This design was run with a modified .lib file in place of the original IHP SG13G2 PDK's. Gate delays, capacitances and power were changed (see the excerpt below), so these are not the results of the original IHP SG13G2. The PDK's .lef, .gds and wire RC files are unchanged.

$ cat config.mk
export PLATFORM = ihp-sg13g2
export DESIGN_NAME = bcd_scan_ctrl
export DESIGN_NICKNAME = d
export VERILOG_FILES = /design/src/rtl/bcd_pkg.sv /design/src/rtl/bcd_lzb_mask.sv /design/src/rtl/bcd_scan_ctrl.sv
export SDC_FILE = /design/constraint.sdc
export NUM_CORES = 1
export LEC_CHECK = 0
export BUFFER_PORTS_ARGS = -buffer_cell sg13g2_buf_4
export CORE_MARGIN = 20
export CORE_UTILIZATION = 58
export CTS_CLUSTER_SIZE = 8
export DETAILED_ROUTE_END_ITERATION = 8
export HOLD_SLACK_MARGIN = 0.06
export LIB_FILES = /design/modified/sg13g2_stdcell_typ_1p20V_25C.lib
export PLACE_DENSITY = 0.82
export SETUP_SLACK_MARGIN = 0.2
export SYNTH_ARGS = -nofsm -noshare
export SYNTH_HDL_FRONTEND = slang
export SYNTH_SLANG_ARGS = --single-unit
$ cat constraint.sdc
create_clock -name clk -period 2.08 [get_ports clk]
set_input_delay 0.312 -clock clk [delete_from_list [all_inputs] [get_ports clk]]
set_output_delay 0.312 -clock clk [all_outputs]
set_load 0.01 [all_outputs]
$ cat src/rtl/bcd_pkg.sv
// Shared definitions for the BCD scan controller: state encoding,
// digit width constants and a BCD validity helper.
package bcd_pkg;

  localparam int BCD_W   = 4;
  localparam int BCD_MAX = 9;

  typedef enum logic [1:0] {
    IDLE = 2'd0,
    SHOW = 2'd1,
    GAP  = 2'd2
  } scan_state_t;

  // A 4-bit code is displayable only when it is a decimal digit.
  function automatic logic is_valid_bcd(input logic [BCD_W-1:0] code);
    return code <= BCD_W'(BCD_MAX);
  endfunction

endpackage

$ cat src/rtl/bcd_lzb_mask.sv
// Leading-zero blank mask. Bit k is set when blanking is enabled, k is not
// the least significant digit, and every digit from the top down to k is 0.
// Digit 0 is never blanked, so its code is not needed here: only the upper
// digits are passed in (upper digit j sits at bits [4(j-1)+3 : 4(j-1)]).
module bcd_lzb_mask
  import bcd_pkg::*;
#(
  parameter int NUM_DIGITS = 4
) (
  input  logic [(NUM_DIGITS-1)*BCD_W-1:0] upper,
  input  logic                            lzb_en,
  output logic [NUM_DIGITS-1:0]           blank
);

  // zero_above[k] = digits NUM_DIGITS-1 .. k are all zero
  logic [NUM_DIGITS:1] zero_above;

  assign zero_above[NUM_DIGITS] = 1'b1;
  assign blank[0]               = 1'b0;

  genvar gi;
  generate
    for (gi = 1; gi < NUM_DIGITS; gi++) begin : g_digit
      assign zero_above[gi] = (upper[(gi-1)*BCD_W +: BCD_W] == '0) && zero_above[gi+1];
      assign blank[gi]      = lzb_en && zero_above[gi];
    end
  endgenerate

endmodule

$ cat src/rtl/bcd_scan_ctrl.sv
// Time-multiplexed scan controller sharing one BCD-to-decimal decoder among
// NUM_DIGITS digits, with a one-cycle blanking gap between digits, a double
// buffered display value, invalid-code suppression and leading-zero blanking.
// Outputs are registered from the next-state values, so they line up with
// the state register.
module bcd_scan_ctrl
  import bcd_pkg::*;
#(
  parameter int NUM_DIGITS   = 4,
  parameter int DWELL_CYCLES = 1000
) (
  input  logic                        clk,
  input  logic                        rst,
  input  logic                        en,
  input  logic [BCD_W*NUM_DIGITS-1:0] bcd_in,
  input  logic                        load,
  input  logic                        lzb_en,
  input  logic                        err_clr,
  output logic [BCD_W-1:0]            dec_code,
  output logic                        dec_valid,
  output logic [NUM_DIGITS-1:0]       dig_sel,
  output logic                        frame_done,
  output logic                        err
);

  localparam int CNT_W = $clog2(DWELL_CYCLES);
  localparam int IDX_W = $clog2(NUM_DIGITS);
  localparam logic [CNT_W-1:0] DWELL_LAST = CNT_W'(DWELL_CYCLES - 1);
  localparam logic [IDX_W-1:0] IDX_LAST   = IDX_W'(NUM_DIGITS - 1);

  scan_state_t                   state_reg, state_next;
  logic [IDX_W-1:0]              idx_reg, idx_next;
  logic [CNT_W-1:0]              cnt_reg, cnt_next;
  logic [BCD_W*NUM_DIGITS-1:0]   shadow_reg, shadow_next;
  logic [BCD_W*NUM_DIGITS-1:0]   active_reg, active_next;
  logic                          pending_reg, pending_next;
  logic                          copy_req;

  logic [BCD_W-1:0]              dec_code_reg, dec_code_next;
  logic                          dec_valid_reg, dec_valid_next;
  logic [NUM_DIGITS-1:0]         dig_sel_reg, dig_sel_next;
  logic                          frame_done_reg, frame_done_next;
  logic                          err_reg, err_next;
  logic                          err_set;

  logic [BCD_W-1:0]              digit_arr [NUM_DIGITS];
  logic [BCD_W-1:0]              cur_code;
  logic [NUM_DIGITS-1:0]         blank_mask;

  // Split the next active value into addressable digits.
  genvar gi;
  generate
    for (gi = 0; gi < NUM_DIGITS; gi++) begin : g_split
      assign digit_arr[gi] = active_next[gi*BCD_W +: BCD_W];
    end
  endgenerate

  bcd_lzb_mask #(
    .NUM_DIGITS (NUM_DIGITS)
  ) u_lzb_mask (
    .upper  (active_next[BCD_W*NUM_DIGITS-1:BCD_W]),
    .lzb_en (lzb_en),
    .blank  (blank_mask)
  );

  // Scan FSM: next state, digit index, dwell counter and frame-boundary copy.
  always_comb begin
    state_next = state_reg;
    idx_next   = idx_reg;
    cnt_next   = cnt_reg;
    copy_req   = 1'b0;
    if (!en) begin
      state_next = IDLE;
      idx_next   = '0;
      cnt_next   = '0;
    end else begin
      case (state_reg)
        IDLE: begin
          state_next = SHOW;
          idx_next   = '0;
          cnt_next   = DWELL_LAST;
          copy_req   = 1'b1;
        end
        SHOW: begin
          if (cnt_reg == '0) begin
            state_next = GAP;
          end else begin
            cnt_next = cnt_reg - 1'b1;
          end
        end
        GAP: begin
          state_next = SHOW;
          cnt_next   = DWELL_LAST;
          if (idx_reg == IDX_LAST) begin
            idx_next = '0;
            copy_req = 1'b1;
          end else begin
            idx_next = idx_reg + 1'b1;
          end
        end
        default: begin
          state_next = IDLE;
          idx_next   = '0;
          cnt_next   = '0;
        end
      endcase
    end
  end

  // Double buffer: a load always lands in shadow and keeps pending set,
  // even when it coincides with the copy into active.
  always_comb begin
    shadow_next  = load ? bcd_in : shadow_reg;
    pending_next = load | (pending_reg & ~copy_req);
    active_next  = (copy_req && pending_reg) ? shadow_reg : active_reg;
  end

  // Output decode from the next state, plus sticky error (set wins over clear).
  always_comb begin
    dec_code_next   = dec_code_reg;
    dec_valid_next  = 1'b0;
    dig_sel_next    = '0;
    frame_done_next = 1'b0;
    err_set         = 1'b0;
    cur_code        = digit_arr[idx_next];
    case (state_next)
      SHOW: begin
        dig_sel_next   = NUM_DIGITS'(1) << idx_next;
        dec_code_next  = cur_code;
        dec_valid_next = is_valid_bcd(cur_code) && !blank_mask[idx_next];
        err_set        = !is_valid_bcd(cur_code);
      end
      GAP: begin
        frame_done_next = (idx_next == IDX_LAST);
      end
      default: begin
        dec_code_next = '0;
      end
    endcase
    err_next = err_set | (err_reg & ~err_clr);
  end

  // State, buffer and output registers.
  always_ff @(posedge clk) begin
    if (rst) begin
      state_reg      <= IDLE;
      idx_reg        <= '0;
      cnt_reg        <= '0;
      shadow_reg     <= '0;
      active_reg     <= '0;
      pending_reg    <= 1'b0;
      dec_code_reg   <= '0;
      dec_valid_reg  <= 1'b0;
      dig_sel_reg    <= '0;
      frame_done_reg <= 1'b0;
      err_reg        <= 1'b0;
    end else begin
      state_reg      <= state_next;
      idx_reg        <= idx_next;
      cnt_reg        <= cnt_next;
      shadow_reg     <= shadow_next;
      active_reg     <= active_next;
      pending_reg    <= pending_next;
      dec_code_reg   <= dec_code_next;
      dec_valid_reg  <= dec_valid_next;
      dig_sel_reg    <= dig_sel_next;
      frame_done_reg <= frame_done_next;
      err_reg        <= err_next;
    end
  end

  assign dec_code   = dec_code_reg;
  assign dec_valid  = dec_valid_reg;
  assign dig_sel    = dig_sel_reg;
  assign frame_done = frame_done_reg;
  assign err        = err_reg;

endmodule

$ cat ihp-sg13g2_excerpts/config.mk
# From ihp-sg13g2/config.mk (excerpt)
# The design's config.mk overrides what is set with ?=.
export DONT_USE_CELLS += \
sg13g2_lgcp_1 \
sg13g2_sighold \
sg13g2_slgcp_1 \
sg13g2_dfrbp_2
export CORE_MARGIN ?= 17.5
export PLACE_DENSITY ?= 0.65
export MIN_ROUTING_LAYER    ?= Metal2
export MAX_ROUTING_LAYER    ?= Metal5
$ cat ihp-sg13g2_excerpts/tech.lef
# From ihp-sg13g2/lef/sg13g2_tech.lef (excerpt)
LAYER Metal1
  TYPE ROUTING ;
  DIRECTION HORIZONTAL ;
  PITCH 0.42 ;
  WIDTH 0.16 ;
END Metal1
LAYER Metal2
  TYPE ROUTING ;
  DIRECTION VERTICAL ;
  PITCH 0.48 ;
  WIDTH 0.20 ;
END Metal2
LAYER Metal3
  TYPE ROUTING ;
  DIRECTION HORIZONTAL ;
  PITCH 0.42 ;
  WIDTH 0.20 ;
END Metal3
LAYER Metal4
  TYPE ROUTING ;
  DIRECTION VERTICAL ;
  PITCH 0.48 ;
  WIDTH 0.20 ;
END Metal4
LAYER Metal5
  TYPE ROUTING ;
  DIRECTION HORIZONTAL ;
  PITCH 0.42 ;
  WIDTH 0.20 ;
END Metal5
# From ihp-sg13g2/lef/sg13g2_stdcell.lef (excerpt)
SITE CoreSite
  CLASS CORE ;
  SIZE 0.48 BY 3.78 ;
END CoreSite
$ cat ihp-sg13g2_excerpts/setRC.tcl
# From ihp-sg13g2/setRC.tcl (excerpt)
# Resistance in kohm and capacitance in pF, per um of wire. Final timing uses extracted values instead.
set_layer_rc -layer Metal2 -resistance 2.53519E-03 -capacitance 1.69121E-04
set_layer_rc -layer Metal3 -resistance 1.54329E-03 -capacitance 1.82832E-04
set_layer_rc -layer Metal4 -resistance 6.31424E-04 -capacitance 1.66454E-04
set_layer_rc -layer Metal5 -resistance 6.84051E-04 -capacitance 8.57431E-05
set_wire_rc -signal -resistance 2.07259E-03 -capacitance 1.73072E-04
set_wire_rc -clock -resistance 2.48603E-03 -capacitance 1.44812E-04
$ cat ihp-sg13g2_excerpts/modified/cells.lib
/* modified .lib: these are not the original PDK's values */
/* An excerpt, not the whole library; the values are the modified ones that the flow read. It holds,
   for a selection of cell families, the type with the most total area after synthesis of the first
   run. It also covers part of the worst setup path after layout of the first run. Some of that
   path's arcs have their delay table, with only the index points near the path's slews and loads.
   Of an arc's conditions, only those that set its delay on the path are kept. The other tables are
   samples, cut to their first index points. Other cells, attributes and tables are omitted. */
/* /design/modified/sg13g2_stdcell_typ_1p20V_25C.lib (modified) */
library (sg13g2_stdcell_typ_1p20V_25C) {
  delay_model : table_lookup;
  capacitive_load_unit (1,pf);
  leakage_power_unit : "1pW";
  time_unit : "1ns";
  voltage_unit : "1V";
  input_threshold_pct_fall : 50;
  input_threshold_pct_rise : 50;
  nom_voltage : 1.2;
  output_threshold_pct_fall : 50;
  output_threshold_pct_rise : 50;
  slew_lower_threshold_pct_fall : 20;
  slew_lower_threshold_pct_rise : 20;
  slew_upper_threshold_pct_fall : 80;
  slew_upper_threshold_pct_rise : 80;
  power_lut_template (POWER_7x7ds1) {
    variable_1 : input_transition_time;
    variable_2 : total_output_net_capacitance;
  }
  lu_table_template (TIMING_DELAY_7x7ds1) {
    variable_1 : input_net_transition;
    variable_2 : total_output_net_capacitance;
  }
  power_lut_template (passive_POWER_7x1ds1) {
    variable_1 : input_transition_time;
  }
  cell (sg13g2_a21o_1) {
    area : 12.7008;
    pin (X) {
      direction : "output";
      function : "((A1*A2)+B1)";
      timing () {
        related_pin : "A2";
        timing_sense : positive_unate;
        timing_type : combinational;
        when : "!B1";
        cell_rise (TIMING_DELAY_7x7ds1) {
          index_1 ("0.0966, 0.174, 0.3294");
          index_2 ("0.001, 0.0234, 0.039");
          values ( \
            "0.11909, 0.190811, 0.235152", \
            "0.143593, 0.21642, 0.260835", \
            "0.180558, 0.255374, 0.299783" \
          );
        }
      }
    }
    pin (A1) {
      direction : "input";
      capacitance : 0.00388614;
    }
    pin (A2) {
      direction : "input";
      capacitance : 0.0040145;
    }
    pin (B1) {
      direction : "input";
      capacitance : 0.00376323;
    }
  }
  cell (sg13g2_a21oi_1) {
    area : 9.072;
    cell_leakage_power : 82.4234;
    pin (Y) {
      direction : "output";
      function : "!((A1*A2)+B1)";
      internal_power () {
        related_pin : "B1";
        rise_power (POWER_7x7ds1) {
          index_1 ("0.0186, 0.0966");
          index_2 ("0.001, 0.0234");
          values ( \
            "0.00244731, 0.00293559", \
            "0.00238244, 0.00266401" \
          );
        }
      }
    }
    pin (A1) {
      direction : "input";
      capacitance : 0.00430991;
    }
    pin (A2) {
      direction : "input";
      capacitance : 0.00436077;
    }
    pin (B1) {
      direction : "input";
      capacitance : 0.00411595;
    }
  }
  cell (sg13g2_and2_1) {
    area : 9.072;
    cell_leakage_power : 63.3006;
    pin (X) {
      direction : "output";
      function : "(A*B)";
      timing () {
        related_pin : "A";
        timing_sense : positive_unate;
        timing_type : combinational;
        cell_rise (TIMING_DELAY_7x7ds1) {
          index_1 ("0.0186, 0.0966, 0.174");
          index_2 ("0.001, 0.0234");
          values ( \
            "0.0769051, 0.156695", \
            "0.114245, 0.195164", \
            "0.138749, 0.220626" \
          );
        }
      }
    }
    pin (A) {
      direction : "input";
      capacitance : 0.0031782;
    }
    pin (B) {
      direction : "input";
      capacitance : 0.00317015;
    }
  }
  cell (sg13g2_buf_1) {
    area : 7.2576;
    cell_leakage_power : 79.4282;
    pin (X) {
      direction : "output";
      function : "A";
    }
    pin (A) {
      direction : "input";
      capacitance : 0.00291977;
    }
  }
  cell (sg13g2_buf_4) {
    area : 14.5152;
    pin (X) {
      direction : "output";
      function : "A";
      timing () {
        related_pin : "A";
        timing_sense : positive_unate;
        timing_type : combinational;
        cell_fall (TIMING_DELAY_7x7ds1) {
          index_1 ("0.0966, 0.174");
          index_2 ("0.001, 0.0936, 0.156");
          values ( \
            "0.0858668, 0.141947, 0.172537", \
            "0.107091, 0.164966, 0.195529" \
          );
        }
      }
    }
    pin (A) {
      direction : "input";
      capacitance : 0.00477577;
    }
  }
  cell (sg13g2_dfrbpq_1) {
    area : 48.9888;
    cell_leakage_power : 311.415;
    pin (Q) {
      direction : "output";
      function : "IQ";
      timing () {
        related_pin : "CLK";
        timing_sense : non_unate;
        timing_type : rising_edge;
        cell_rise (TIMING_DELAY_7x7ds1) {
          index_1 ("0.0186, 0.0966, 0.174");
          index_2 ("0.039, 0.0648");
          values ( \
            "0.214546, 0.272761", \
            "0.245539, 0.303463", \
            "0.266224, 0.324139" \
          );
        }
      }
    }
    pin (CLK) {
      direction : "input";
      capacitance : 0.00382216;
      internal_power () {
        rise_power (passive_POWER_7x1ds1) {
          index_1 ("0.0186, 0.0966");
          values ( \
            "0.0149132, 0.0143917" \
          );
        }
      }
    }
    pin (D) {
      direction : "input";
      capacitance : 0.00195908;
    }
    pin (RESET_B) {
      direction : "input";
      capacitance : 0.00701959;
    }
    ff (IQ,IQN) {
      clear : "RESET_B'";
      clocked_on : "CLK";
      next_state : "D";
    }
  }
  cell (sg13g2_inv_1) {
    area : 5.4432;
    cell_leakage_power : 33.3917;
    pin (Y) {
      direction : "output";
      function : "!(A)";
      timing () {
        related_pin : "A";
        timing_sense : negative_unate;
        timing_type : combinational;
        cell_rise (TIMING_DELAY_7x7ds1) {
          index_1 ("0.0186, 0.0966");
          index_2 ("0.001, 0.0234");
          values ( \
            "0.0236494, 0.0976314", \
            "0.0458084, 0.146486" \
          );
        }
      }
    }
    pin (A) {
      direction : "input";
      capacitance : 0.00387106;
    }
  }
  cell (sg13g2_mux2_1) {
    area : 18.144;
    cell_leakage_power : 211.852;
    pin (X) {
      direction : "output";
      function : "(!S*A0)+(S*A1)";
      timing () {
        related_pin : "S";
        timing_sense : negative_unate;
        timing_type : combinational;
        when : "(A0 * !A1)";
        cell_rise (TIMING_DELAY_7x7ds1) {
          index_1 ("0.0186, 0.0966, 0.174");
          index_2 ("0.001, 0.0234, 0.039");
          values ( \
            "0.153697, 0.245789, 0.303888", \
            "0.197988, 0.290218, 0.348335", \
            "0.225532, 0.317728, 0.37574" \
          );
        }
      }
    }
    pin (A0) {
      direction : "input";
      capacitance : 0.00300299;
    }
    pin (A1) {
      direction : "input";
      capacitance : 0.00311538;
    }
    pin (S) {
      direction : "input";
      capacitance : 0.00545433;
    }
  }
  cell (sg13g2_nand2_1) {
    area : 7.2576;
    cell_leakage_power : 68.2463;
    pin (Y) {
      direction : "output";
      function : "!(A*B)";
      internal_power () {
        related_pin : "B";
        rise_power (POWER_7x7ds1) {
          index_1 ("0.0186, 0.0966");
          index_2 ("0.001, 0.0234");
          values ( \
            "0.00178388, 0.0019188", \
            "0.00164437, 0.00179431" \
          );
        }
      }
    }
    pin (A) {
      direction : "input";
      capacitance : 0.00294365;
    }
    pin (B) {
      direction : "input";
      capacitance : 0.00303768;
    }
  }
  cell (sg13g2_nand2b_1) {
    area : 9.072;
    pin (Y) {
      direction : "output";
      function : "!(!A_N*B)";
      timing () {
        related_pin : "A_N";
        timing_sense : positive_unate;
        timing_type : combinational;
        cell_rise (TIMING_DELAY_7x7ds1) {
          index_1 ("0.0186, 0.0966");
          index_2 ("0.001, 0.0234");
          values ( \
            "0.0614661, 0.138724", \
            "0.10082, 0.178752" \
          );
        }
      }
    }
    pin (A_N) {
      direction : "input";
      capacitance : 0.00228702;
    }
    pin (B) {
      direction : "input";
      capacitance : 0.00308588;
    }
  }
  cell (sg13g2_nor2b_1) {
    area : 9.072;
    cell_leakage_power : 83.3651;
    pin (Y) {
      direction : "output";
      function : "!(A+!B_N)";
      timing () {
        related_pin : "A";
        timing_sense : negative_unate;
        timing_type : combinational;
        cell_rise (TIMING_DELAY_7x7ds1) {
          index_1 ("0.0186, 0.0966");
          index_2 ("0.001, 0.0234");
          values ( \
            "0.0286108, 0.136151", \
            "0.0471858, 0.164722" \
          );
        }
      }
    }
    pin (A) {
      direction : "input";
      capacitance : 0.00374205;
    }
    pin (B_N) {
      direction : "input";
      capacitance : 0.00290039;
    }
  }
  cell (sg13g2_o21ai_1) {
    area : 9.072;
    cell_leakage_power : 54.4552;
    pin (Y) {
      direction : "output";
      function : "!((A1+A2)*B1)";
      timing () {
        related_pin : "A1";
        timing_sense : negative_unate;
        timing_type : combinational;
        cell_rise (TIMING_DELAY_7x7ds1) {
          index_1 ("0.0186, 0.0966");
          index_2 ("0.001, 0.0234");
          values ( \
            "0.0688467, 0.230336", \
            "0.0982087, 0.263713" \
          );
        }
      }
    }
    pin (A1) {
      direction : "input";
      capacitance : 0.00374242;
    }
    pin (A2) {
      direction : "input";
      capacitance : 0.00370807;
    }
    pin (B1) {
      direction : "input";
      capacitance : 0.00356269;
    }
  }
  cell (sg13g2_or4_1) {
    area : 14.5152;
    cell_leakage_power : 95.5639;
    pin (X) {
      direction : "output";
      function : "(A+B+C+D)";
      timing () {
        related_pin : "A";
        timing_sense : positive_unate;
        timing_type : combinational;
        cell_rise (TIMING_DELAY_7x7ds1) {
          index_1 ("0.0186, 0.0966");
          index_2 ("0.001, 0.0234, 0.039");
          values ( \
            "0.0614705, 0.124844, 0.165052", \
            "0.100673, 0.163907, 0.204129" \
          );
        }
      }
    }
    pin (A) {
      direction : "input";
      capacitance : 0.00344184;
    }
    pin (B) {
      direction : "input";
      capacitance : 0.00332121;
    }
    pin (C) {
      direction : "input";
      capacitance : 0.00327764;
    }
    pin (D) {
      direction : "input";
      capacitance : 0.00316845;
    }
  }
  cell (sg13g2_tiehi) {
    area : 7.2576;
    cell_leakage_power : 49.9368;
    pin (L_HI) {
      direction : "output";
      function : "1";
    }
  }
  cell (sg13g2_xnor2_1) {
    area : 14.5152;
    cell_leakage_power : 130.494;
    pin (Y) {
      direction : "output";
      function : "!(A^B)";
      timing () {
        related_pin : "A";
        timing_sense : non_unate;
        timing_type : combinational;
        cell_rise (TIMING_DELAY_7x7ds1) {
          index_1 ("0.0186, 0.0966");
          index_2 ("0.001, 0.0234");
          values ( \
            "0.0620116, 0.212513", \
            "0.0934091, 0.249185" \
          );
        }
      }
    }
    pin (A) {
      direction : "input";
      capacitance : 0.00640884;
    }
    pin (B) {
      direction : "input";
      capacitance : 0.00580067;
    }
  }
}
# results with the modified .lib
After elaboration in Yosys (flattened, before gate mapping)
Cells that the tools add are included.
W data, S select, Z words.
{"block": "word_totals", "elab_cells": 71, "reg_bits": 58, "inputBits": 22}
{"block": "op_classes", "n_shift": 1, "n_eq_ne": 7, "n_addsub": 2, "order_cmp": 3, "reduce_logical": 18, "n_mux": 19, "n_bitwise": 10}
{"op": "$pmux W10 S2", "count": 1}
{"op": "$mux W16", "count": 1}
{"op": "$logic_not A4 Y1", "count": 3}
{"op": "$logic_not A10 Y1", "count": 1}
{"op": "$mux W10", "count": 1}
{"op": "$sub A10 B1 Y10 const B", "count": 1}
{"op": "$bmux W4 S2", "count": 1}
{"op": "$eq A2 B2 Y1 const B", "count": 4}
{"op": "$mux W2", "count": 4}
{"op": "$mux W4", "count": 2}
{"op": "$pmux W2 S2", "count": 2}
{"op": "$pmux W4 S2", "count": 1}
{"op": "$reduce_or A2 Y1", "count": 4}
{"op": "$logic_and A1 B1 Y1", "count": 7}
{"op": "$not A1 Y1", "count": 5}
{"op": "$eq A2 B1 Y1 const B", "count": 2}
{"op": "$le A4 B4 Y1 const B", "count": 1}
{"op": "$mux W1", "count": 4}
{"op": "$shl A1 B2 Y4 const A", "count": 1}
{"op": "$ge A3 B3 Y1 const B", "count": 1}
{"op": "$lt A2 B3 Y1 const B", "count": 1}
{"op": "$not A2 Y3", "count": 1}
{"op": "$add A2 B1 Y2 const B", "count": 1}
{"op": "$and A1 B1 Y1", "count": 2}
{"op": "6 further kinds", "count": 8}

Longest topological paths before layout
Gate-level depths: netlist of the first run.
{"block": "logic_depth", "ltp_word": 14, "depth_mapped": 8, "depth_no_buf": 7}

Hierarchy
From an unflattened synthesis of the first run, not the netlist that was laid out.
{"block": "unflattened", "cells_unflattened": 265, "hier_area_um2": 5011.3}
{"mod": "bcd_scan_ctrl", "n_inst": 1, "area_each_um2": 4922.4, "cells_per_inst": 257}
{"mod": "bcd_lzb_mask", "n_inst": 1, "area_each_um2": 88.9, "cells_per_inst": 8}

Least setup slack after synthesis of the first run
No wires, ideal clock.
{"block": "synth_timing", "path_type": "input-to-reg", "start": "in en", "end": "reg err_reg, in the netlist err", "required_time_ns": 1.984, "path_slack_ns": 0.547, "path_buffers": 1, "t_arrival_ns": 1.437, "stages": 8, "cell_sequence": "buf_4 nor2b_1 a22oi_1 mux2_1 nor3_1 or4_1 a221oi_1 a21o_1"}
{"block": "synth_between", "elab_chain_len": 10, "elab_cells_between_ends": 14, "classes_between": "order compare (1); eq/ne (1); mux (8); bitwise (2); reduce/logical (2)"}
{"item": "from (decl)", "line_no": "bcd_scan_ctrl.sv:14", "source": "input logic en,"}
{"item": "$mux W1", "line_no": "bcd_scan_ctrl.sv:72", "source": "if (!en) begin"}
{"item": "$logic_and A1 B1 Y1", "line_no": "bcd_scan_ctrl.sv:115", "source": "active_next = (copy_req && pending_reg) ? shadow_reg : active_reg;"}
{"item": "$mux W16", "line_no": "bcd_scan_ctrl.sv:115"}
{"item": "$bmux W4 S2", "line_no": "bcd_scan_ctrl.sv:125", "source": "cur_code = digit_arr[idx_next];"}
{"item": "$mux W4 (implied by the code) (2 in series)", "line_no": "bcd_scan_ctrl.sv:125"}
{"item": "$le A4 B4 Y1", "line_no": "bcd_pkg.sv:16", "source": "return code <= BCD_W'(BCD_MAX);"}
{"item": "$logic_not A1 Y1", "line_no": "bcd_scan_ctrl.sv:131", "source": "err_set = !is_valid_bcd(cur_code);"}
{"item": "$mux W1 *", "line_no": "bcd_scan_ctrl.sv:126", "source": "case (state_next)"}
{"item": "$or A1 B1 Y1 *", "line_no": "bcd_scan_ctrl.sv:140", "source": "err_next = err_set | (err_reg & ~err_clr);"}
{"item": "to (signal assigned)", "line_no": "bcd_scan_ctrl.sv:168", "source": "err_reg <= err_next;"}
{"item": "to (decl)", "line_no": "bcd_scan_ctrl.sv:43", "source": "logic err_reg, err_next;"}
Mark *: on every way between the ends. The rest lies on a longest branch, timed or not. The select of a mux whose other input is x is not followed.
A chain may end at the register's enable or synchronous reset.

Final worst setup path of the first run
{"block": "layout_timing", "start": "reg idx_reg[1]", "end": "reg err_reg, in the netlist err"}
{"block": "layout_between", "elab_chain_len": 13, "elab_cells_between_ends": 18, "classes_between": "add/sub (1); order compare (1); eq/ne (1); mux (11); bitwise (2); reduce/logical (2)"}
{"item": "from (decl)", "line_no": "bcd_scan_ctrl.sv:32", "source": "logic [IDX_W-1:0] idx_reg, idx_next;"}
{"item": "from (signal assigned)", "line_no": "bcd_scan_ctrl.sv:159", "source": "idx_reg <= idx_next;"}
{"item": "$eq A2 B2 Y1", "line_no": "bcd_scan_ctrl.sv:94", "source": "if (idx_reg == IDX_LAST) begin"}
{"item": "$mux W1", "line_no": "bcd_scan_ctrl.sv:94"}
{"item": "$pmux W1 S2", "line_no": "bcd_scan_ctrl.sv:77", "source": "case (state_reg)"}
{"item": "$mux W1", "line_no": "bcd_scan_ctrl.sv:72"}
{"item": "$logic_and A1 B1 Y1", "line_no": "bcd_scan_ctrl.sv:115"}
{"item": "$mux W16", "line_no": "bcd_scan_ctrl.sv:115"}
{"item": "$bmux W4 S2 *", "line_no": "bcd_scan_ctrl.sv:125"}
{"item": "$mux W4 (implied by the code) * (2 in series)", "line_no": "bcd_scan_ctrl.sv:125"}
{"item": "$le A4 B4 Y1 *", "line_no": "bcd_pkg.sv:16"}
{"item": "$logic_not A1 Y1 *", "line_no": "bcd_scan_ctrl.sv:131"}
{"item": "$mux W1 *", "line_no": "bcd_scan_ctrl.sv:126"}
{"item": "$or A1 B1 Y1 *", "line_no": "bcd_scan_ctrl.sv:140"}
Marked as above.

The excerpt's cells in the synthesized netlist of the first run
{"cell_type": "dfrbpq_1", "count": 58, "total_area_um2": 2841.4}
{"cell_type": "a21oi_1", "count": 41, "total_area_um2": 372.0}
{"cell_type": "nand2_1", "count": 45, "total_area_um2": 326.6}
{"cell_type": "nand2b_1", "count": 27, "total_area_um2": 244.9}
{"cell_type": "mux2_1", "count": 11, "total_area_um2": 199.6}
{"cell_type": "nor2b_1", "count": 15, "total_area_um2": 136.1}
{"cell_type": "o21ai_1", "count": 12, "total_area_um2": 108.9}
{"cell_type": "buf_1", "count": 12, "total_area_um2": 87.1}
{"cell_type": "inv_1", "count": 9, "total_area_um2": 49.0}
{"cell_type": "xnor2_1", "count": 3, "total_area_um2": 43.5}
{"cell_type": "a21o_1", "count": 3, "total_area_um2": 38.1}
{"cell_type": "and2_1", "count": 4, "total_area_um2": 36.3}
{"cell_type": "buf_4", "count": 2, "total_area_um2": 29.0}
{"cell_type": "or4_1", "count": 2, "total_area_um2": 29.0}
{"cell_type": "tiehi", "count": 1, "total_area_um2": 7.3}
{"cell_type": "types not in the excerpt (10)", "count": 51, "total_area_um2": 507.8}
{"cell_type": "all cells", "count": 296, "total_area_um2": 5056.5}

Slew, load and delay along the final worst setup path of the first run
Extracted parasitics: loads include the wires, and delays are computed at the effective capacitance, not at the whole load.
{"block": "layout_path_start", "path_type": "reg-to-reg", "launch_clk_at_ns": 0.3064}
{"cell_type": "dfrbpq_1", "pins": "CLK -> Q", "edges": "rise -> rise", "wire_delay_in_ns": 0.0000, "input_slew_ns": 0.0279, "fanout": 7, "load_cap_pF": 0.0406, "arc_delay_ns": 0.2218, "out_arrival_ns": 0.5281}
{"cell_type": "nand2_1", "pins": "A -> Y", "edges": "rise -> fall", "wire_delay_in_ns": 0.0002, "input_slew_ns": 0.1374, "fanout": 4, "load_cap_pF": 0.0186, "arc_delay_ns": 0.1858, "out_arrival_ns": 0.7141}
{"cell_type": "a21o_1", "pins": "A2 -> X", "edges": "fall -> fall", "wire_delay_in_ns": 0.0002, "input_slew_ns": 0.1589, "fanout": 6, "load_cap_pF": 0.0394, "arc_delay_ns": 0.2548, "out_arrival_ns": 0.9691}
{"cell_type": "buf_4", "pins": "A -> X", "edges": "fall -> fall", "wire_delay_in_ns": 0.0008, "input_slew_ns": 0.1331, "fanout": 8, "load_cap_pF": 0.0361, "arc_delay_ns": 0.1174, "out_arrival_ns": 1.0872}
{"cell_type": "mux2_1", "pins": "S -> X", "edges": "fall -> rise", "wire_delay_in_ns": 0.0003, "input_slew_ns": 0.0379, "fanout": 2, "load_cap_pF": 0.0084, "arc_delay_ns": 0.1952, "out_arrival_ns": 1.2827}
{"cell_type": "nand2b_1", "pins": "A_N -> Y", "edges": "rise -> rise", "wire_delay_in_ns": 0.0001, "input_slew_ns": 0.0676, "fanout": 1, "load_cap_pF": 0.0053, "arc_delay_ns": 0.1010, "out_arrival_ns": 1.3838}
{"cell_type": "a22oi_1", "pins": "A1 -> Y", "edges": "rise -> fall", "wire_delay_in_ns": 0.0000, "input_slew_ns": 0.0601, "fanout": 2, "load_cap_pF": 0.0129, "arc_delay_ns": 0.1160, "out_arrival_ns": 1.4998}
{"cell_type": "a221oi_1", "pins": "A2 -> Y", "edges": "fall -> rise", "wire_delay_in_ns": 0.0002, "input_slew_ns": 0.1032, "fanout": 2, "load_cap_pF": 0.0098, "arc_delay_ns": 0.2316, "out_arrival_ns": 1.7315}
{"cell_type": "a21o_1", "pins": "A2 -> X", "edges": "rise -> rise", "wire_delay_in_ns": 0.0001, "input_slew_ns": 0.1876, "fanout": 1, "load_cap_pF": 0.0033, "arc_delay_ns": 0.1542, "out_arrival_ns": 1.8858}
{"block": "layout_capture", "t_arrival_ns": 1.8858, "required_time_ns": 2.2951, "path_slack_ns": 0.4093}

# results with the modified .lib
==> results.json, run 1 <==
{
  "fmax_mhz": 599,
  "postCtsSetupBuffers": 0,
  "design_area_sq_um": 6400,
  "most-common-layout-cells": "dfrbpq_1 (58), tiehi (58), nand2_1 (45)",
  "syn_inst": 296,
  "die_height_microns": 133,
  "fp.coreArea_sq_um": 8100,
  "h-tree-depth": 4,
  "routed-wl-metal3_microns": 3700,
  "max_cap_viol_count": 0,
  "nWellTaps": 0,
  "r2r_end": "err$_SDFF_PP0_",
  "drive_gt1_frac": 0.123,
  "status": "finished with violations",
  "clk_latency_ns": 0.31,
  "crit_type": "reg -> reg",
  "drv_fanout": 1,
  "grt_max_degree": 17,
  "drt-initial-drc-count": 183,
  "antenna_left": 0,
  "final.setup.tns_ns": 0,
  "violations": "fanout limit",
  "grt_pass1_wl_microns": 14200,
  "reg2reg_from": "idx_reg[1]$_SDFF_PP0_",
  "fin_crit_ns": 1.67,
  "syn_area_per_cell_sq_um": 17.1,
  "hold_viol_final": 0,
  "fin_skew_ns": 0.00288,
  "antenna_found_initial": 0,
  "dieArea_sq_um": 17800,
  "synth_top_area_share": 0.562,
  "firstDrtPassIters": 4,
  "dp_cells": 392,
  "start_kind": "register",
  "num_rows": 23,
  "syn_to_final_growth_pct": 26.6,
  "slew_viol_final": 0,
  "metal2_length_microns": 4530,
  "max_slew_margin": 0.842,
  "grt_overflow": 0,
  "grt_usage": 0.0725,
  "end_kind": "register",
  "cts_tree": "done",
  "synth.cell_area_sq_um": 5060,
  "hold_start": "rst",
  "finalSetupViolCount": 0,
  "cts_made_buffers": 17,
  "viasPerCell": 5.53,
  "clock_sinks": 58,
  "io_pins": 33,
  "synth_top_area_cell": "dfrbpq_1",
  "worstPathArrival_ns": 1.89,
  "synth_cell_types": 25,
  "place_area_sq_um": 5980,
  "drc": 0,
  "wire_per_inst_microns": 20.6,
  "nets": 433,
  "tightest_slew_ns": 0.397,
  "path_max_fanout": 8,
  "dp.final_hpwl_microns": 6820,
  "hold_buffers": 0,
  "hold_path_end": "idx_reg[0]$_SDFF_PP0_",
  "post_cts_resized": 0,
  "io_buffers": 32,
  "cp_data_required_time_ns": 2.30,
  "dr_wl_metal4_microns": 321,
  "cts_max_path_buffers": 2,
  "fin_crit_sh": 0.803,
  "yosysSeqAreaShare": 0.562,
  "clk_pin_slew_ns": 0.03,
  "layoutNonFillerInstCount": 415,
  "hp-class": "in -> reg",
  "ys_ff_latch": 58,
  "diodes": 0,
  "grt_pass1_vias": 2397,
  "die_x_microns": 133,
  "ys_top_cells_by_area": "dfrbpq_1 (56%), a21oi_1 (7.4%), nand2_1 (6.5%)",
  "p_per_area_nw_per_um2": 529,
  "total_leakage_power_nw": 109,
  "dr_total_vias": 2297,
  "gp_congestion": 0.498,
  "min_path_cells": 2,
  "rr_worst_depth": 8,
  "routed_wl_microns": 8550,
  "initial_core_util": 0.625,
  "cts-root-buf": "buf_4",
  "rsz0062_at_grt": "false",
  "peakVddDrop_v": 0.00414,
  "rrSetupSlack_ns": 0.41,
  "yosys_warnings": 1
}
## Yosys cell counts
master    number
dfrbpq_1      58
nor2_1        16
nor2b_1       15
and2_1         4
a22oi_1        6
buf_4          2
xor2_1         3
a221oi_1       4
nor3_1         8
nand3_1        1
nor4_1         8
or2_1          2
nor2b_2        1
xnor2_1        3
nand3b_1       2
or4_1          2
nand2b_1      27
nand2_1       45
inv_1          9
o21ai_1       12
tiehi          1
a21o_1         3
buf_1         12
a21oi_1       41
mux2_1        11
## logic make-up after synthesis
group,count (synthesis),synth area share
mux,11,0.0395
compound gates,66,0.127
other cells,1,0.00144
xor+xnor,6,0.0172
buf+inv,23,0.0327
simple gates,131,0.220
flops,58,0.562
## cell type report
type | instances | area, sq um
tie | 58 | 421
sequential | 58 | 2840
timing repair buffer | 53 | 624
clock buffer | 17 | 392
inverter | 9 | 49.0
fill | 361 | 1690
clock inverter | 6 | 32.7
multi-input combinational | 214 | 2040
## how the worst max path moves through the flow
| stage | start | endpoint | slack [ns] |
|---|---|---|---|
| after CTS | idx_reg[1]$_SDFF_PP0_ | err$_SDFF_PP0_ | 0.43 |
| final | idx_reg[1]$_SDFF_PP0_ | err$_SDFF_PP0_ | 0.41 |
| after global routing | cnt_reg[0]$_SDFFE_PP0P_ | cnt_reg[2]$_SDFFE_PP0P_ | 0.26 |
| after global placement | en | err$_SDFF_PP0_ | 0.37 |
| after detailed placement | en | err$_SDFF_PP0_ | 0.32 |
| after floorplan | en | err$_SDFF_PP0_ | 0.55 |
## metrics by stage
step	power, mW	util	hold WS (ns)	setup WS (ns)
global placement	2.31	0.738	0.255	0.371
floorplan	2.25	-	0.240	0.547
detailed placement	2.31	0.738	0.259	0.320
global route	3.47	0.791	0.144	0.257
finish	3.39	0.791	0.149	0.409
CTS	3.40	0.791	0.143	0.429
## report_power, final
group | internal (mW) | switching (mW)
Sequential | 2.10 | 0.0194
Clock | 0.697 | 0.392
Combinational | 0.0886 | 0.0937
Total | 2.88 | 0.505
## worst max-delay path, stage by stage, from the launching register on
cell and delay (ns):
dfrbpq_1 0.22, nand2_1 0.19, a21o_1 0.25, buf_4 0.12, mux2_1 0.20, nand2b_1 0.10, a22oi_1 0.12, a221oi_1 0.23
a21o_1 0.15
## layer usage
metal,GRT usage,part of all wire
Metal5,0,0
Metal4,0.00107,0.038
Metal3,0.109,0.43
Metal2,0.190,0.53
No activity file was read; power rests on OpenSTA's default activity.
==> run 2: changes to the inputs <==
Settings changed: CORE_UTILIZATION 58 to 52, PLACE_DENSITY 0.82 to 0.77.
Clock period 2.08 ns to 1.35 ns, I/O delays scaled along.
# results with the modified .lib
==> results.json, run 2 (synthesis results as in run 1) <==
{
  "initial_core_util": 0.544,
  "io_pins": 33,
  "tightest_slew_ns": 0.205,
  "cp-endpoint": "err$_SDFF_PP0_",
  "cts_made_buffers": 17,
  "antenna_found_initial": 0,
  "drc": 0,
  "grt_pass1_vias": 2595,
  "hold_viol_final": 0,
  "grt_pass1_wl_microns": 15700,
  "clk_latency_ns": 0.32,
  "cp_data_required_time_ns": 1.57,
  "fin_crit_ns": 1.42,
  "drv_fanout": 1,
  "cts_max_path_buffers": 2,
  "hp-class": "in -> reg",
  "fin_util": 0.780,
  "clk_pin_slew_ns": 0.03,
  "final.setup.tns_ns": -0.145,
  "drive_gt1_frac": 0.173,
  "gp_congestion": 0.508,
  "num_rows": 25,
  "cts-root-buf": "buf_4",
  "nWellTaps": 0,
  "dr_total_vias": 2557,
  "wire_per_inst_microns": 19.8,
  "dieArea_sq_um": 19200,
  "clock_sinks": 58,
  "status": "finished with violations",
  "fp.coreArea_sq_um": 9300,
  "cts_tree": "done",
  "rsz0062_at_grt": "true",
  "power_mw": 5.41,
  "fin_crit_sh": 1.05,
  "crit_type": "reg -> reg",
  "fmax_mhz": 703,
  "rr_worst_depth": 9,
  "io_buffers": 32,
  "fin_skew_ns": 0.00747,
  "fin_ws_ns": -0.0719,
  "die_x_microns": 139,
  "syn_to_final_growth_pct": 43.3,
  "diodes": 0,
  "peakVddDrop_v": 0.00824,
  "grt_overflow": 0,
  "antenna_left": 0,
  "min_path_cells": 3,
  "die_height_microns": 139,
  "reg2reg_from": "state_reg[0]$_SDFF_PP0_",
  "rrSetupSlack_ns": -0.07,
  "pre_cts_slack_ns": -0.197,
  "most-common-layout-cells": "buf_1 (67), tiehi (58), dfrbpq_1 (55)",
  "end_kind": "register",
  "h-tree-depth": 4,
  "dp.final_hpwl_microns": 7240,
  "start_kind": "register",
  "worstPathArrival_ns": 1.64,
  "grt_usage": 0.0730,
  "routed_wl_microns": 9700,
  "finalSetupViolCount": 4,
  "total_leakage_power_nw": 139,
  "firstDrtPassIters": 4,
  "grt_max_degree": 17,
  "max_slew_margin": 0.918,
  "path_max_fanout": 7,
  "r2r_end": "err$_SDFF_PP0_",
  "startpoint": "state_reg[0]$_SDFF_PP0_",
  "nFillCells": 401,
  "max_cap_viol_count": 0,
  "drt-initial-drc-count": 161,
  "nets": 501,
  "viasPerCell": 5.21,
  "violations": "fanout limit, setup timing",
  "slew_viol_final": 0,
  "p_per_area_nw_per_um2": 747,
  "final_common_cell": "buf_1"
}
-- run 2: cell types whose count changed in the layout (fill, tap and decap cells not counted), sizes merged --
cell | before | now
buf | 70 | 132
dlygate4sd3 | 0 | 14
-- run 2: cell type report --
| class | count | area (sq um) | area share |
|---|---|---|---|
| multi-input combinational | 214 | 2120 | 0.292 |
| tie | 58 | 421 | 0.0581 |
| timing repair buffer | 121 | 1330 | 0.184 |
| inverter | 9 | 49.0 | 0.00676 |
| sequential | 58 | 2850 | 0.393 |
| clock buffer | 25 | 450 | 0.0621 |
| clock inverter | 6 | 32.7 | 0.00451 |
-- run 2: worst max-delay path, cell delays in order, from the launching register on --
cell and delay [ns]:
dfrbpq_2 0.15, nand3b_1 0.15, a21o_2 0.22, buf_1 0.08, buf_4 0.07, mux2_2 0.21
a21oi_2 0.05, a21o_1 0.12, a221oi_1 0.12, a21o_1 0.15
-- run 2: through the flow --
stage	std cells	hold WS, ns	instance area [sq um]
after floorplan	353	0.253	5550
after global placement	431	0.251	6350
after detailed placement	431	0.255	6350
after CTS	482	0.0639	7120
after global routing	491	0.0601	7250
final	491	0.0737	7250
-- run 2: layer usage --
metal | wire, microns | part of all wire | vias up | GRT usage
Metal1 | - | - | 1375 | -
Metal2 | 5360 | 0.55 | 1131 | 0.191
Metal3 | 4070 | 0.42 | 51 | 0.111
Metal4 | 268 | 0.028 | 0 | 0
Metal5 | 0 | 0 | - | 0
-- run 2: how the worst min path moves through the flow --
stage	start	endpoint
6_report	bcd_in[8]	shadow_reg[8]$_SDFFE_PP0P_
4_1_cts	bcd_in[8]	shadow_reg[8]$_SDFFE_PP0P_
3_5_place_dp	dec_code[0]$_SDFFE_PP0N_	dec_code[0]$_SDFFE_PP0N_
5_1_grt	bcd_in[7]	shadow_reg[7]$_SDFFE_PP0P_
3_3_place_gp	dec_code[2]$_SDFFE_PP0N_	dec_code[2]$_SDFFE_PP0N_
2_1_floorplan	cnt_reg[9]$_SDFFE_PP0P_	state_reg[1]$_SDFF_PP0_
-- run 2: repair_timing --
action	CTS	global route
setup buffers	7	8
gates resized for setup	6	11
endpoints found under the setup margin	7	13
pin swaps	9	10
hold buffers	13	1
gates cloned	0	0
endpoints found under the hold margin	13	1
-- run 2: power breakdown --
group          internal (mW)  switching, mW  total, mW
clock network           1.15          0.630       1.79
registers               3.23         0.0309       3.26
logic                  0.199          0.167      0.366
==> run 3: changes to the inputs <==
Settings changed: SKIP_CTS_REPAIR_TIMING set to 1.
# results with the modified .lib
==> results.json, run 3 (synthesis results as in run 1) <==
{
  "status": "finished with violations",
  "violations": "fanout limit, setup timing",
  "routed_wl_microns": 9810,
  "die_x_microns": 139,
  "grt_pass1_vias": 2537,
  "fmax_mhz": 670,
  "grt_pass1_wl_microns": 15200,
  "rsz0062_at_grt": "true",
  "pwr-share-comb": 0.066,
  "fin_crit_sh": 1.11,
  "worstPathArrival_ns": 1.71,
  "fin_skew_ns": 0.00434,
  "clock_sinks": 58,
  "sw_frac_of_total": 0.153,
  "drc": 0,
  "cts_tree": "done",
  "path_max_fanout": 7,
  "finalSetupViolCount": 4,
  "routed-wl-metal3_microns": 4020,
  "dr_wl_metal4_microns": 528,
  "nWellTaps": 0,
  "total_leakage_power_nw": 140,
  "end_kind": "register",
  "drive_gt1_frac": 0.169,
  "grt_max_degree": 17,
  "drt-initial-drc-count": 183,
  "max_cap_viol_count": 0,
  "hold_viol_final": 0,
  "fp.coreArea_sq_um": 9300,
  "firstDrtPassIters": 4,
  "metal2_length_microns": 5260,
  "dp.final_hpwl_microns": 7240,
  "hp-class": "in -> reg",
  "io_pins": 33,
  "slew_viol_final": 0,
  "antenna_left": 0,
  "cts_max_path_buffers": 2,
  "cp_data_required_time_ns": 1.57,
  "rr_worst_depth": 8,
  "cts-root-buf": "buf_4",
  "cts_made_buffers": 17,
  "final_common_cell": "buf_1",
  "pre_cts_slack_ns": -0.197,
  "p_int_mw": 4.58,
  "fin_crit_ns": 1.49,
  "most-common-layout-cells": "buf_1 (62), tiehi (58), dfrbpq_1 (55)",
  "drv_fanout": 1,
  "peakVddDrop_v": 0.00822,
  "p_sw_uw": 824,
  "io_buffers": 32,
  "nets": 495,
  "fin_ws_ns": -0.143,
  "die_height_microns": 139,
  "syn_to_final_growth_pct": 42.3,
  "min_path_cells": 3,
  "start_kind": "register",
  "dr_total_vias": 2554,
  "grt_overflow": 0,
  "initial_core_util": 0.544,
  "clk_latency_ns": 0.31,
  "wire_per_inst_microns": 20.2,
  "antenna_found_initial": 0,
  "clk_pin_slew_ns": 0.03,
  "dieArea_sq_um": 19200,
  "crit_type": "reg -> reg",
  "diodes": 0,
  "tightest_slew_ns": 0.212,
  "clock_power_share": 0.330,
  "grt_usage": 0.0710,
  "h-tree-depth": 4,
  "num_rows": 25,
  "p_per_area_nw_per_um2": 751,
  "viasPerCell": 5.27,
  "gp_congestion": 0.508,
  "max_slew_margin": 0.915,
  "final.setup.tns_ns": -0.280,
  "seq_power_share": 0.604
}
[run 3: per-stage QoR]
step / power, mW / util / area [sq um] / std cells / hold WS (ns)
after global routing: 5.55 / 0.774 / 7200 / 485 / 0.0650
after CTS: 5.39 / 0.735 / 6830 / 462 / 0.0136
final: 5.40 / 0.774 / 7200 / 485 / 0.0712
after floorplan: 3.49 / - / 5550 / 353 / 0.253
after global placement: 3.59 / 0.683 / 6350 / 431 / 0.251
after detailed placement: 3.60 / 0.683 / 6350 / 431 / 0.255
[run 3: path summary, 6_finish.rpt]
check / end / from / slack [ns]
worst min-delay path: shadow_reg[15]$_SDFFE_PP0P_ / bcd_in[15] / 0.07
worst min register to register: dec_code[0]$_SDFFE_PP0N_ / dec_code[0]$_SDFFE_PP0N_ / 0.26
worst max-delay path: err$_SDFF_PP0_ / state_reg[0]$_SDFF_PP0_ / -0.14
worst max register to register: err$_SDFF_PP0_ / state_reg[0]$_SDFF_PP0_ / -0.14
[run 3: power by group through the flow]
stage | clock network, mW | logic [mW] | registers (mW)
6_report | 1.78 | 0.359 | 3.26
5_1_grt | 1.89 | 0.390 | 3.27
4_1_cts | 1.82 | 0.315 | 3.26
3_5_place_dp | 0 | 0.312 | 3.29
3_3_place_gp | 0 | 0.306 | 3.29
2_1_floorplan | 0 | 0.206 | 3.28
[run 3: area by class of cell]
cell class | count | area [sq um]
clock buffers | 25 | 450
clock inverters | 6 | 32.7
fillers | 414 | 2100
inverters | 9 | 49.0
multi-input cells | 214 | 2110
flip-flops and latches | 58 | 2850
tie cells | 58 | 421
repair buffers | 115 | 1280
[run 3: layer usage]
metal / vias to the layer above / share of wire / GRT usage
Metal5: - / 0 / 0
Metal2: 1113 / 0.54 / 0.181
Metal4: 0 / 0.054 / 0
Metal3: 80 / 0.41 / 0.111
Metal1: 1361 / - / -
[run 3: critical path, stage by stage, from the launching register on]
cell and delay [ns]:
dfrbpq_2 0.15, buf_4 0.09, nor2b_2 0.12, a22oi_1 0.13, nand2b_2 0.18, mux2_1 0.21, a22oi_1 0.11, a221oi_1 0.25
a21o_1 0.16
